<file path="src/rtl/pe_arb_pkg.sv">
// pe_arb_pkg: shared state encodings, source ids and helpers for the
// PE operand arbiter.
package pe_arb_pkg;

  // Arbiter lock states
  typedef enum logic [1:0] {
    ST_IDLE   = 2'd0,
    ST_LOCK_A = 2'd1,
    ST_LOCK_B = 2'd2
  } state_t;

  // Requester identifiers, also used directly as the mux select value
  localparam logic SRC_A = 1'b0;
  localparam logic SRC_B = 1'b1;

  // Width of the optional per-requester grant counters
  localparam int STATS_W = 16;

  // The requester that is not src; used to hand priority over on release
  function automatic logic other_src(input logic src);
    return ~src;
  endfunction

  // Lock state that corresponds to a given requester
  function automatic state_t lock_state(input logic src);
    return (src == SRC_B) ? ST_LOCK_B : ST_LOCK_A;
  endfunction

endpackage

</file>
<file path="src/rtl/pe_operand_arbiter_mux32.sv">
// mux32: two-input word selector used as the operand datapath of the
// arbiter. switch=0 passes in0, switch=1 passes in1.
module mux32 #(
  parameter int WIDTH = 32
) (
  input  logic [WIDTH-1:0] in0,
  input  logic [WIDTH-1:0] in1,
  input  logic             switch,
  output logic [WIDTH-1:0] dout
);

  // Pure combinational word select
  always_comb begin
    dout = switch ? in1 : in0;
  end

endmodule

</file>
<file path="src/rtl/pe_operand_arbiter.sv">
// pe_operand_arbiter: round-robin arbiter sharing one PE operand input
// between requesters A and B. A grant is locked for a burst until the
// source flags last, the burst reaches MAX_BURST beats, or the locked
// requester stalls for STALL_TIMEOUT cycles. The selected word is
// registered into a single full-throughput output stage.
// Optional build macro PE_ARB_STATS_EN adds saturating per-requester
// grant counters (a_grant_cnt, b_grant_cnt).
module pe_operand_arbiter
  import pe_arb_pkg::*;
#(
  parameter int DATA_W        = 32,
  parameter int MAX_BURST     = 8,
  parameter int STALL_TIMEOUT = 16
) (
  input  logic              clk,
  input  logic              rst_n,
  input  logic              a_valid,
  input  logic [DATA_W-1:0] a_data,
  input  logic              a_last,
  output logic              a_ready,
  input  logic              b_valid,
  input  logic [DATA_W-1:0] b_data,
  input  logic              b_last,
  output logic              b_ready,
  output logic              sel,
  output logic              out_valid,
  output logic [DATA_W-1:0] out_data,
  output logic              out_src,
  output logic              out_last,
  input  logic              out_ready,
  output logic              busy
`ifdef PE_ARB_STATS_EN
  ,
  output logic [STATS_W-1:0] a_grant_cnt,
  output logic [STATS_W-1:0] b_grant_cnt
`endif
);

  // Counter widths; a minimum of one bit keeps MAX_BURST=1 and
  // STALL_TIMEOUT=1 legal
  localparam int BW = (MAX_BURST > 1) ? $clog2(MAX_BURST) : 1;
  localparam int SW = (STALL_TIMEOUT > 1) ? $clog2(STALL_TIMEOUT) : 1;

  localparam logic [BW-1:0] BEAT_LIMIT  = BW'(MAX_BURST - 1);
  localparam logic [SW-1:0] STALL_LIMIT = SW'(STALL_TIMEOUT - 1);

  state_t          state_q, state_d;
  logic            rr_ptr_q, rr_ptr_d;
  logic [BW-1:0]   beat_q, beat_d;
  logic [SW-1:0]   stall_q, stall_d;
  logic            sel_q;

  logic            gnt_src;
  logic            gnt_any;
  logic            gnt_valid;
  logic            gnt_last;
  logic            load_en;
  logic            beat;
  logic            first_beat;
  logic [DATA_W-1:0] sel_data;

  // Grant decision: locked states own the grant outright; in IDLE the
  // winner is chosen in the same cycle, with the round-robin pointer
  // breaking ties and the previous select held when nobody asks
  always_comb begin
    gnt_src = sel_q;
    gnt_any = 1'b0;
    case (state_q)
      ST_IDLE: begin
        gnt_any = a_valid | b_valid;
        if (a_valid && b_valid) begin
          gnt_src = rr_ptr_q;
        end else if (a_valid) begin
          gnt_src = SRC_A;
        end else if (b_valid) begin
          gnt_src = SRC_B;
        end
      end
      ST_LOCK_A: begin
        gnt_any = 1'b1;
        gnt_src = SRC_A;
      end
      ST_LOCK_B: begin
        gnt_any = 1'b1;
        gnt_src = SRC_B;
      end
      default: begin
        gnt_any = 1'b0;
        gnt_src = sel_q;
      end
    endcase
  end

  // Handshake terms; readies are held low while reset is asserted so the
  // producers see nothing accepted during reset
  always_comb begin
    load_en    = !out_valid || out_ready;
    gnt_valid  = (gnt_src == SRC_B) ? b_valid : a_valid;
    gnt_last   = (gnt_src == SRC_B) ? b_last : a_last;
    a_ready    = rst_n && load_en && gnt_any && (gnt_src == SRC_A);
    b_ready    = rst_n && load_en && gnt_any && (gnt_src == SRC_B);
    beat       = rst_n && load_en && gnt_any && gnt_valid;
    first_beat = beat && (state_q == ST_IDLE);
    sel        = rst_n ? gnt_src : SRC_A;
    busy       = (state_q != ST_IDLE);
  end

  // Word selection through the shared datapath mux
  mux32 #(
    .WIDTH (DATA_W)
  ) u_mux (
    .in0    (a_data),
    .in1    (b_data),
    .switch (sel),
    .dout   (sel_data)
  );

  // Next-state logic: release on last/burst limit after a beat, extend the
  // lock on other beats, and count idle cycles toward a forced release
  always_comb begin
    state_d  = state_q;
    rr_ptr_d = rr_ptr_q;
    beat_d   = beat_q;
    stall_d  = stall_q;
    if (beat) begin
      stall_d = '0;
      if (gnt_last || (beat_q == BEAT_LIMIT)) begin
        state_d  = ST_IDLE;
        rr_ptr_d = other_src(gnt_src);
        beat_d   = '0;
      end else begin
        state_d = lock_state(gnt_src);
        beat_d  = beat_q + BW'(1);
      end
    end else if (state_q != ST_IDLE) begin
      if (stall_q == STALL_LIMIT) begin
        state_d  = ST_IDLE;
        rr_ptr_d = other_src(gnt_src);
        beat_d   = '0;
        stall_d  = '0;
      end else begin
        stall_d = stall_q + SW'(1);
      end
    end
  end

  // Control state register, including the held mux select
  always_ff @(posedge clk or negedge rst_n) begin
    if (!rst_n) begin
      state_q  <= ST_IDLE;
      rr_ptr_q <= SRC_A;
      beat_q   <= '0;
      stall_q  <= '0;
      sel_q    <= SRC_A;
    end else begin
      state_q  <= state_d;
      rr_ptr_q <= rr_ptr_d;
      beat_q   <= beat_d;
      stall_q  <= stall_d;
      sel_q    <= gnt_src;
    end
  end

  // Output stage: load on every beat, drop valid once the PE takes the
  // word, otherwise hold the word stable under backpressure
  always_ff @(posedge clk or negedge rst_n) begin
    if (!rst_n) begin
      out_valid <= 1'b0;
      out_data  <= '0;
      out_src   <= SRC_A;
      out_last  <= 1'b0;
    end else if (beat) begin
      out_valid <= 1'b1;
      out_data  <= sel_data;
      out_src   <= gnt_src;
      out_last  <= gnt_last;
    end else if (out_ready) begin
      out_valid <= 1'b0;
    end
  end

`ifdef PE_ARB_STATS_EN
  // Saturating grant counters, bumped on the opening beat of each grant
  always_ff @(posedge clk or negedge rst_n) begin
    if (!rst_n) begin
      a_grant_cnt <= '0;
      b_grant_cnt <= '0;
    end else if (first_beat) begin
      if ((gnt_src == SRC_A) && (a_grant_cnt != '1)) begin
        a_grant_cnt <= a_grant_cnt + STATS_W'(1);
      end
      if ((gnt_src == SRC_B) && (b_grant_cnt != '1)) begin
        b_grant_cnt <= b_grant_cnt + STATS_W'(1);
      end
    end
  end
`else
  // Opening-beat flag only feeds the optional counters
  logic unused_first_beat;
  always_comb begin
    unused_first_beat = first_beat;
  end
`endif

endmodule
</file>
<file path="config.mk">
export PLATFORM = asap7
export DESIGN_NAME = pe_operand_arbiter
export DESIGN_NICKNAME = d
export VERILOG_FILES = /design/src/rtl/pe_arb_pkg.sv /design/src/rtl/pe_operand_arbiter_mux32.sv /design/src/rtl/pe_operand_arbiter.sv
export SDC_FILE = /design/constraint.sdc
export NUM_CORES = 1
export LEC_CHECK = 0
export BUFFER_PORTS_ARGS = -buffer_cell BUFx2_ASAP7_75t_R
export CAP_MARGIN = 10
export CORE_ASPECT_RATIO = 1.75
export CORE_UTILIZATION = 55
export CORNER = WC
export DETAILED_ROUTE_END_ITERATION = 10
export GPL_TIMING_DRIVEN = 0
export PLACE_DENSITY = 0.88
export SYNTH_ARGS = -nofsm -noshare
export SYNTH_HDL_FRONTEND = slang
export SYNTH_HIERARCHICAL = 1
export SYNTH_MINIMUM_KEEP_SIZE = 0
export SYNTH_SLANG_ARGS = --single-unit
</file>
<file path="constraint.sdc">
# times in ps, capacitances in fF
create_clock -name clk -period 1300 [get_ports clk]
set_clock_uncertainty 5 [all_clocks]
set_input_delay 0 -clock clk [delete_from_list [all_inputs] [get_ports clk]]
set_output_delay 0 -clock clk [all_outputs]
set_load 10 [all_outputs]
</file>
==> impl_results.md, run 1 <==
- Reg power frac: 0.243
- Core Footprint: roughly 70 sq um
- Max Slew Vio Count: 0
- Die Wd: ~8.4 um
- Total power: 248 uW
- Fin cells: between 600 and 700
- Worst-margin pin slew: 276 ps
- DP Cell Count: between 500 and 600
- Ant. Diodes: 0
- RSZ-0062 raised after global routing: false
- Setup slack on the worst flop-to-flop path: about 710 ps
- Hold slack: 5.06 ps
- Max Fclk: 1.71 GHz
- Leakage: roughly 0.64 uW
- Drt first pass iters: 3
- # IOs: 110
- Clock slew at reported path FFs: 42 ps
- Crit-path slowest cell: DFFASRHQNx1
- # DRC: 0
- 1st-iter DRT viols: 44
- Worst Path Max Fanout: 10
- Critical Path RT: between 1000 and 1500 ps
- Hold Vio Cnt, Final: 0
- CTS tree: built
- H-Tree Depth: 2
- CTS sink count: between 40 and 50
- Worst Setup Start Kind: flop
- Reg-to-Reg End: out_data[22]$_DFFE_PN0P_
- Global-route wire length before repair: about 1900 um
- Crit path time final: roughly 590 ps
- Post_cts resized: 0
- CTS Buf Count: 5
- Clock share of power: 0.087
- Clk Latency, worst-skew pair: 85 ps
- Syn Area/Cell: between 0.1 and 0.15 sq um
- Final period utilization: 0.450
- Area of the die: about 110 sq um
- Post-DRT Antenna Nets: 0
- Most frequent cells in the layout: 219 x BUFx2, 72 x AND2x2, 59 x AO21x1, 46 x DFFASRHQNx1, 46 x TIEHIx1
- CP cell instances: INVx1, AO21x1, AND3x1, INVx2, AND2x2, INVx2, BUFx6f, AO21x2, BUFx2, AO21x1
- Switching Share: 0.474
- Pwr Density: 4110 nW/um^2
- Share of cells above drive strength 1: 0.597
- Register area share after synthesis: 0.443
- Worst VDD drop: 0.00163 V
- Routability-driven placement congestion ratio: 0.557
- Arrival @ worst endpoint: 637 ps
- Post-CTS Hold Fix Bufs: around 110
- Vias: around 4000
- Final wirelength: 1200 um
- Worst r2r src: state_q[0]$_DFFE_PN0P_
- Synth cell types: 32
- Starting Density: 0.563
- Logic pwr share: 0.670
- NetSw: roughly 120 uW
- Critical path type: reg -> reg
- Synth top area cells: DFFASRHQNx1 44%, AND2x2 16%, AO21x1 13%
- Max cap viols: 0
- Largest net degree at the start of global routing: 42
- Clock root cell: BUFx4
- Nets@finish: ~630
- Clk buf depth: 2
- Die height: between 10 and 15 um
- # port buffers: approximately 110
- Final setup violating endpoints: 0
- Post-CTS Repair Setup Buffers: 0
- Filler instances: 232
- P_int: 130 uW
- Drt via density: 6.03
- Total global-route track usage: 0.138
- Slew margin rel.: 0.137
- Detailed placer's ending HPWL: 705 um
- Post-synthesis cell count: approximately 300
- Max stage delay on crit path: around 120 ps
- Worst hold path class: in -> async
- Status: finished clean
- Post-Syn Area: between 30 and 40 sq um
- Total global routing overflow: 0
- Yosys top cell by area: DFFASRHQNx1
- DR WL/cell: about 1.9 um
- Final setup TNS: 0 ps
- # rows: 41
- Yosys warnings: 33
- Seq cells post-synth: 46
- Number of global-route vias before repair: about 4000
- Most common cell after layout, fill and taps aside: BUFx2
- P&R area growth vs syn: 53.0%
- R2R depth: 10
- CP Capture Type: flop
- Synth top area share: 0.443
## area by class of cell
cell class | instances | area, sq um | area share
Inverter | 47 | 2.08 | 0.0346
Timing Repair Buffer | 213 | 15.5 | 0.258
Clock inverter | 1 | 0.0729 | 0.00121
Sequential cell | 46 | 17.4 | 0.289
Clock buffer | 7 | 0.919 | 0.0152
Multi-Input combinational cell | 186 | 17.9 | 0.298
Tie cell | 46 | 2.01 | 0.0334
Tap cell | 82 | 2.39 | 0.0397
Buffer | 17 | 1.87 | 0.0310
## registers in the layout, indices dropped and copies added, names as in the netlist
name / count
beat_q: 3
out_data: 32
out_last: 1
out_src: 1
out_valid: 1
rr_ptr_q: 1
sel_q: 1
stall_q: 4
state_q: 2
## synth_stat cells (all sizes together)
library cell	n
AND2	73
AND3	6
AO21	67
AO211	1
AO221	2
AO31	1
AO32	2
AOI21	4
AOI211	2
AOI22	1
BUF	17
DFFASRHQN	46
INV	47
NAND2	3
NAND3	2
OA21	3
OA211	2
OA221	1
OAI21	4
OAI22	1
OR2	4
OR3	5
OR4	1
TIEHI	1
XNOR2	1
## layer usage
metal	up-vias	track usage	wire [um]
M7	-	0	0
M6	0	0	0
M5	0	0.0668	84
M4	82	0.0465	132
M3	337	0.320	667
M2	2040	0.235	314
M1	1433	-	-
## critical path: cells and delay by family (launching register included)
kind	cells	cell delay, ps
AO/OA/AOI/OAI	3	110
buffers and inverters	5	203
flip-flops	1	116
AND/OR/NAND/NOR	2	119
## through the flow
| stage | setup slack [ps] | area, sq um | utilization |
|---|---|---|---|
| 3_3_place_gp | 741 | 51.6 | 0.738 |
| 6_report | 715 | 60.3 | 0.862 |
| 4_1_cts | 730 | 60.3 | 0.862 |
| 2_1_floorplan | 742 | 41.3 | - |
| 5_1_grt | 703 | 60.3 | 0.862 |
| 3_5_place_dp | 736 | 51.6 | 0.738 |
## power groups by stage
| stage | Combinational [uW] | Clock [uW] | Sequential [uW] |
|---|---|---|---|
| floorplan | 125 | 0 | 59.5 |
| global placement | 149 | 0 | 60.2 |
| detailed placement | 151 | 0 | 60.6 |
| CTS | 162 | 21.3 | 59.6 |
| global route | 170 | 22.3 | 60.7 |
| finish | 166 | 21.6 | 60.2 |
## logic make-up after synthesis
| logic type | share of synthesized area |
|---|---|
| flip-flops | 0.443 |
| AND/OR/NAND/NOR | 0.214 |
| XOR/XNOR | 0.00407 |
| other | 0.00111 |
| buffers and inverters | 0.100 |
| AO/OA/AOI/OAI | 0.237 |
## how the worst max path moves through the flow
| stage | from | end | cells after the start |
|---|---|---|---|
| 6_report | state_q[0]$_DFFE_PN0P_ | out_data[22]$_DFFE_PN0P_ | 10 |
| 5_1_grt | state_q[0]$_DFFE_PN0P_ | out_data[22]$_DFFE_PN0P_ | 10 |
| 4_1_cts | state_q[0]$_DFFE_PN0P_ | out_data[21]$_DFFE_PN0P_ | 10 |
| 3_5_place_dp | state_q[0]$_DFFE_PN0P_ | out_data[20]$_DFFE_PN0P_ | 10 |
| 3_3_place_gp | state_q[0]$_DFFE_PN0P_ | out_data[20]$_DFFE_PN0P_ | 10 |
| 2_1_floorplan | state_q[0]$_DFFE_PN0P_ | out_data[20]$_DFFE_PN0P_ | 10 |
(Power assumes the default switching activity.)
==> run 2: changes to the inputs <==
ABC_AREA = 1   (was not set)
CORE_UTILIZATION = 53   (was 55)
PLACE_DENSITY = 0.83   (was 0.88)
clock period = 590 ps   (was 1300 ps; I/O delays follow)
==> run 2 against run 1 <==
- synthesized cell count up 14%
- clock-buffer cell count fell by 1
- non-clock buffer count up 36
- critical path depth stayed put
- global-route usage down 2.7 points
- highest routed layer unchanged
==> impl_results.md, run 2 <==
- Synth cell types: 26 (was 32)
- Drt first pass iters: 2 (was 3)
- M4 Wirelength: 108 um (was 132 um)
- Seq cells post-synth: 46 (unchanged)
- Synth top cells by count: 61 x NAND2x2, 48 x INVx1, 47 x NAND2x1, 46 x DFFASRHQNx1, 42 x NOR2x1 (was 72 x AND2x2, 59 x AO21x1, 46 x DFFASRHQNx1, 45 x INVx1)
- # port buffers: 109 (was 108)
- # IOs: 110 (unchanged)
- H-Tree Depth: 2 (unchanged)
- Starting Density: 0.546 (was 0.563)
- Routability-driven placement congestion ratio: 0.561 (was 0.557)
- Primary FF master, synth: DFFASRHQNx1 (unchanged)
- Final period utilization: 0.904 (was 0.450)
- Filler instances: 364 (was 232)
- Max Fclk: 1.88 GHz (was 1.71 GHz)
- DR WL/cell: 1.56 um (was 1.86 um)
- CTS sink count: 46 (unchanged)
- CP Capture Type: flop (unchanged)
- # rows: 45 (was 41)
- Area fraction in compound gates after synthesis: 0.141 (was 0.237)
- Yosys warnings: 33 (unchanged)
- DP Cell Count: 584 (was 532)
- Crit-path most repeated cell: OAI21x1
- Bufs and invs on worst path: 4 (was 5)
- Largest regs: out_data x32, stall_q x4, beat_q x3 (unchanged)
- Total global routing overflow: 0 (unchanged)
- Fin cells: 731 (was 645)
- Core Footprint: 85.9 sq um (was 69.9 sq um)
- Fraction of the mapped netlist area in adder cells: 0 (unchanged)
- Pwr Density: 8760 nW/um^2 (was 4110 nW/um^2)
- Critical path type: reg -> reg (unchanged)
- Worst Setup Start Kind: flop (unchanged)
- Hold slack: 2.08 ps (was 5.06 ps)
- Largest family of logic cells by synthesized area: simple AND/OR/NAND/NOR gates (was compound AO/OA/AOI/OAI gates)
- Ys async rst share: 1.00 (unchanged)
- Hold Vio Cnt, Final: 0 (unchanged)
- Reg power frac: 0.235 (was 0.243)
- Post-DRT Antenna Nets: 0 (unchanged)
- Status: finished clean (unchanged)
- Area share of xor/xnor cells in the synthesized design: 0.00342 (was 0.00407)
- Clock share of power: 0.067 (was 0.087)
- CTS Buf Count: 5 (unchanged)
- NetSw: 314 uW (was 117 uW)
- Most frequent cell after synthesis: NAND2x2 (was AND2x2)
- Fin util: 0.824 (was 0.862)
- Multi-input logic area: 24.6 sq um (was 17.9 sq um)
- Final wirelength: 1140 um (was 1200 um)
- Vias: 3974 (was 3892)
- Slew margin rel.: 0.597 (was 0.137)
- Drt via density: 5.44 (was 6.03)
- Worst-margin pin slew: 129 ps (was 276 ps)
- Arrival @ worst endpoint: 588 ps (was 637 ps)
- Largest net degree at the start of global routing: 21 (was 42)
- Number of global-route vias before repair: 4120 (was 3976)
- Total global-route track usage: 0.111 (was 0.138)
- Most common cell after layout, fill and taps aside: BUFx2 (unchanged)
- Synth top area share: 0.372 (was 0.443)
- Yosys top cell by area: DFFASRHQNx1 (unchanged)
- Most frequent cells in the layout: 249 x BUFx2, 61 x NAND2x2, 48 x INVx1, 47 x NAND2x1 (was 219 x BUFx2, 72 x AND2x2, 59 x AO21x1, 46 x DFFASRHQNx1, 46 x TIEHIx1)
- Clk buf depth: 2 (unchanged)
- Cell family with most CP delay: buffers and inverters (unchanged)
- # DRC: 0 (unchanged)
- Crit-path slowest cell: DFFASRHQNx1 (unchanged)
- M2 wire length: 309 um (was 314 um)
- Ant. Diodes: 0 (unchanged)
- Clock slew at reported path FFs: 39 ps (was 42 ps)
- Worst Path Max Fanout: 10 (unchanged)
- Share of cells above drive strength 1: 0.566 (was 0.597)
- Post-synthesis cell count: 338 (was 297)
- M3 wire length: 651 um (was 667 um)
- Max Slew Vio Count: 0 (unchanged)
- Detailed placer's ending HPWL: 783 um (was 705 um)
- Die height: 14.4 um (was 13.2 um)
- Logic pwr share: 0.699 (was 0.670)
- Simple-gate area share of the yosys netlist: 0.381 (was 0.214)
- RSZ-0062 raised after global routing: false (unchanged)
- Worst VDD drop: 0.00245 V (was 0.00163 V)
- Nets@finish: 711 (was 633)
- Final setup TNS: 0 ps (unchanged)
- Max cap viols: 0 (unchanged)
- Area of the die: 132 sq um (was 111 sq um)
- Crit path time final: 533 ps (was 585 ps)
- Switching Share: 0.507 (was 0.474)
- Final setup violating endpoints: 0 (unchanged)
- Die Wd: 9.11 um (was 8.40 um)
- Clock root cell: BUFx4 (unchanged)
- Clk Latency, worst-skew pair: 83 ps (was 85 ps)
- 1st-iter DRT viols: 25 (was 44)
- Syn Area/Cell: 0.139 sq um (was 0.133 sq um)
- Largest register FFs: 32 (unchanged)
- Top reg by flops: out_data (unchanged)
- P_int: 305 uW (was 130 uW)
- Global-route wire length before repair: 1840 um (was 1890 um)
- Synth top area cells: DFFASRHQNx1 37%, NAND2x2 19%, NAND2x1 8.8% (was DFFASRHQNx1 44%, AND2x2 16%, AO21x1 13%)
- P&R area growth vs syn: 51.0% (was 53.0%)
- Worst hold path class: in -> reg (was in -> async)
- Post-Syn Area: 46.9 sq um (was 39.4 sq um)
- Leakage: 0.710 uW (was 0.639 uW)
- Register area share after synthesis: 0.372 (was 0.443)
- Setup slack on the worst flop-to-flop path: 57 ps (was 715 ps)
- Critical Path RT: 645 ps (was 1351 ps)
- CP cell instances: INVx1, OAI21x1, OAI21x1, NAND2x1, AOI21x1, BUFx3, OAI21x1, BUFx2, OAI22x1, BUFx2 (was INVx1, AO21x1, AND3x1, INVx2, AND2x2, INVx2, BUFx6f, AO21x2, BUFx2, AO21x1)
- Post-CTS Repair Setup Buffers: 0 (unchanged)
- CTS tree: built (unchanged)
- Post_cts resized: 0 (unchanged)
- FF+latch area: 17.4 sq um (unchanged)
- Max stage delay on crit path: 115 ps (was 116 ps)
run 2: cell count changes in the layout (fill, tap and decap cells not counted), moves of 5 or more:
| cell | before | now |
|---|---|---|
| AO21x1 | 59 | 15 |
| AOI21x1 | 4 | 9 |
| NAND2x2 | 0 | 61 |
| AND2x2 | 72 | 2 |
| BUFx2 | 219 | 249 |
| NAND2x1 | 3 | 47 |
| BUFx12f | 0 | 5 |
| OAI21x1 | 4 | 13 |
| NOR2x1 | 0 | 42 |
| AO21x2 | 8 | 18 |
run 2: metal layers:
| layer | up-vias | track usage | share of wire |
|---|---|---|---|
| M7 | - | 0 | 0 |
| M4 | 65 | 0.0331 | 0.095 |
| M6 | 0 | 0 | 0 |
| M5 | 0 | 0.0471 | 0.061 |
| M3 | 249 | 0.259 | 0.57 |
| M1 | 1577 | - | - |
| M2 | 2083 | 0.193 | 0.27 |
run 2: path summary, 6_finish.rpt:
path / startpoint / endpoint / cells past startpoint
setup / recovery: state_q[0]$_DFFE_PN0P_ / beat_q[1]$_DFFE_PN0P_ / 10
hold / removal: b_data[11] / out_data[11]$_DFFE_PN0P_ / 5
setup reg to reg: state_q[0]$_DFFE_PN0P_ / beat_q[1]$_DFFE_PN0P_ / 10
hold reg to reg: stall_q[3]$_DFFE_PN0P_ / stall_q[3]$_DFFE_PN0P_ / 1
max in group asynchronous: rst_n / out_data[16]$_DFFE_PN0P_ / 5
min in group asynchronous: rst_n / out_src$_DFFE_PN0P_ / 5
run 2: repair_timing:
action | 4_1_cts | 5_1_grt
setup endpoints to repair | 0 | 0
hold endpoints to repair | 88 | 11
hold buffers | 122 | 17
run 2: power groups by stage:
stage	sequential (uW)	clock [uW]	combinational, uW
2_1_floorplan	144	0	317
3_3_place_gp	146	0	376
3_5_place_dp	147	0	380
4_1_cts	145	41.6	426
5_1_grt	148	43.8	448
6_report	146	41.4	433
run 2: through the flow:
step / setup slack (ps) / cell area (sq um) / total power, uW
2_1_floorplan: 113 / 48.9 / 461
3_3_place_gp: 65.5 / 59.4 / 523
3_5_place_dp: 101 / 59.8 / 527
4_1_cts: 56.7 / 69.6 / 612
5_1_grt: 33.7 / 70.8 / 640
6_report: 56.9 / 70.8 / 620
run 2: area by class of cell:
class | instances | share of cell area
repair buffers | 250 | 0.261
plain buffers | 16 | 0.0340
clock buffers | 6 | 0.00968
well taps | 90 | 0.0371
multi-input cells | 224 | 0.347
clock inverters | 2 | 0.00206
flip-flops and latches | 46 | 0.246
tie cells | 46 | 0.0284
inverters | 51 | 0.0340
run 2: kinds of logic after synthesis:
logic type      count (synthesis)
buf+inv                        67
other cells                     1
compound gates                 62
simple gates                  161
xor+xnor                        1
flops                          46
run 2: tightest hold or removal path, cell delays in order:
cell and delay [ps]:
BUFx2 24, NAND2x1 19, NAND2x2 13, BUFx2 26, AO21x2 35
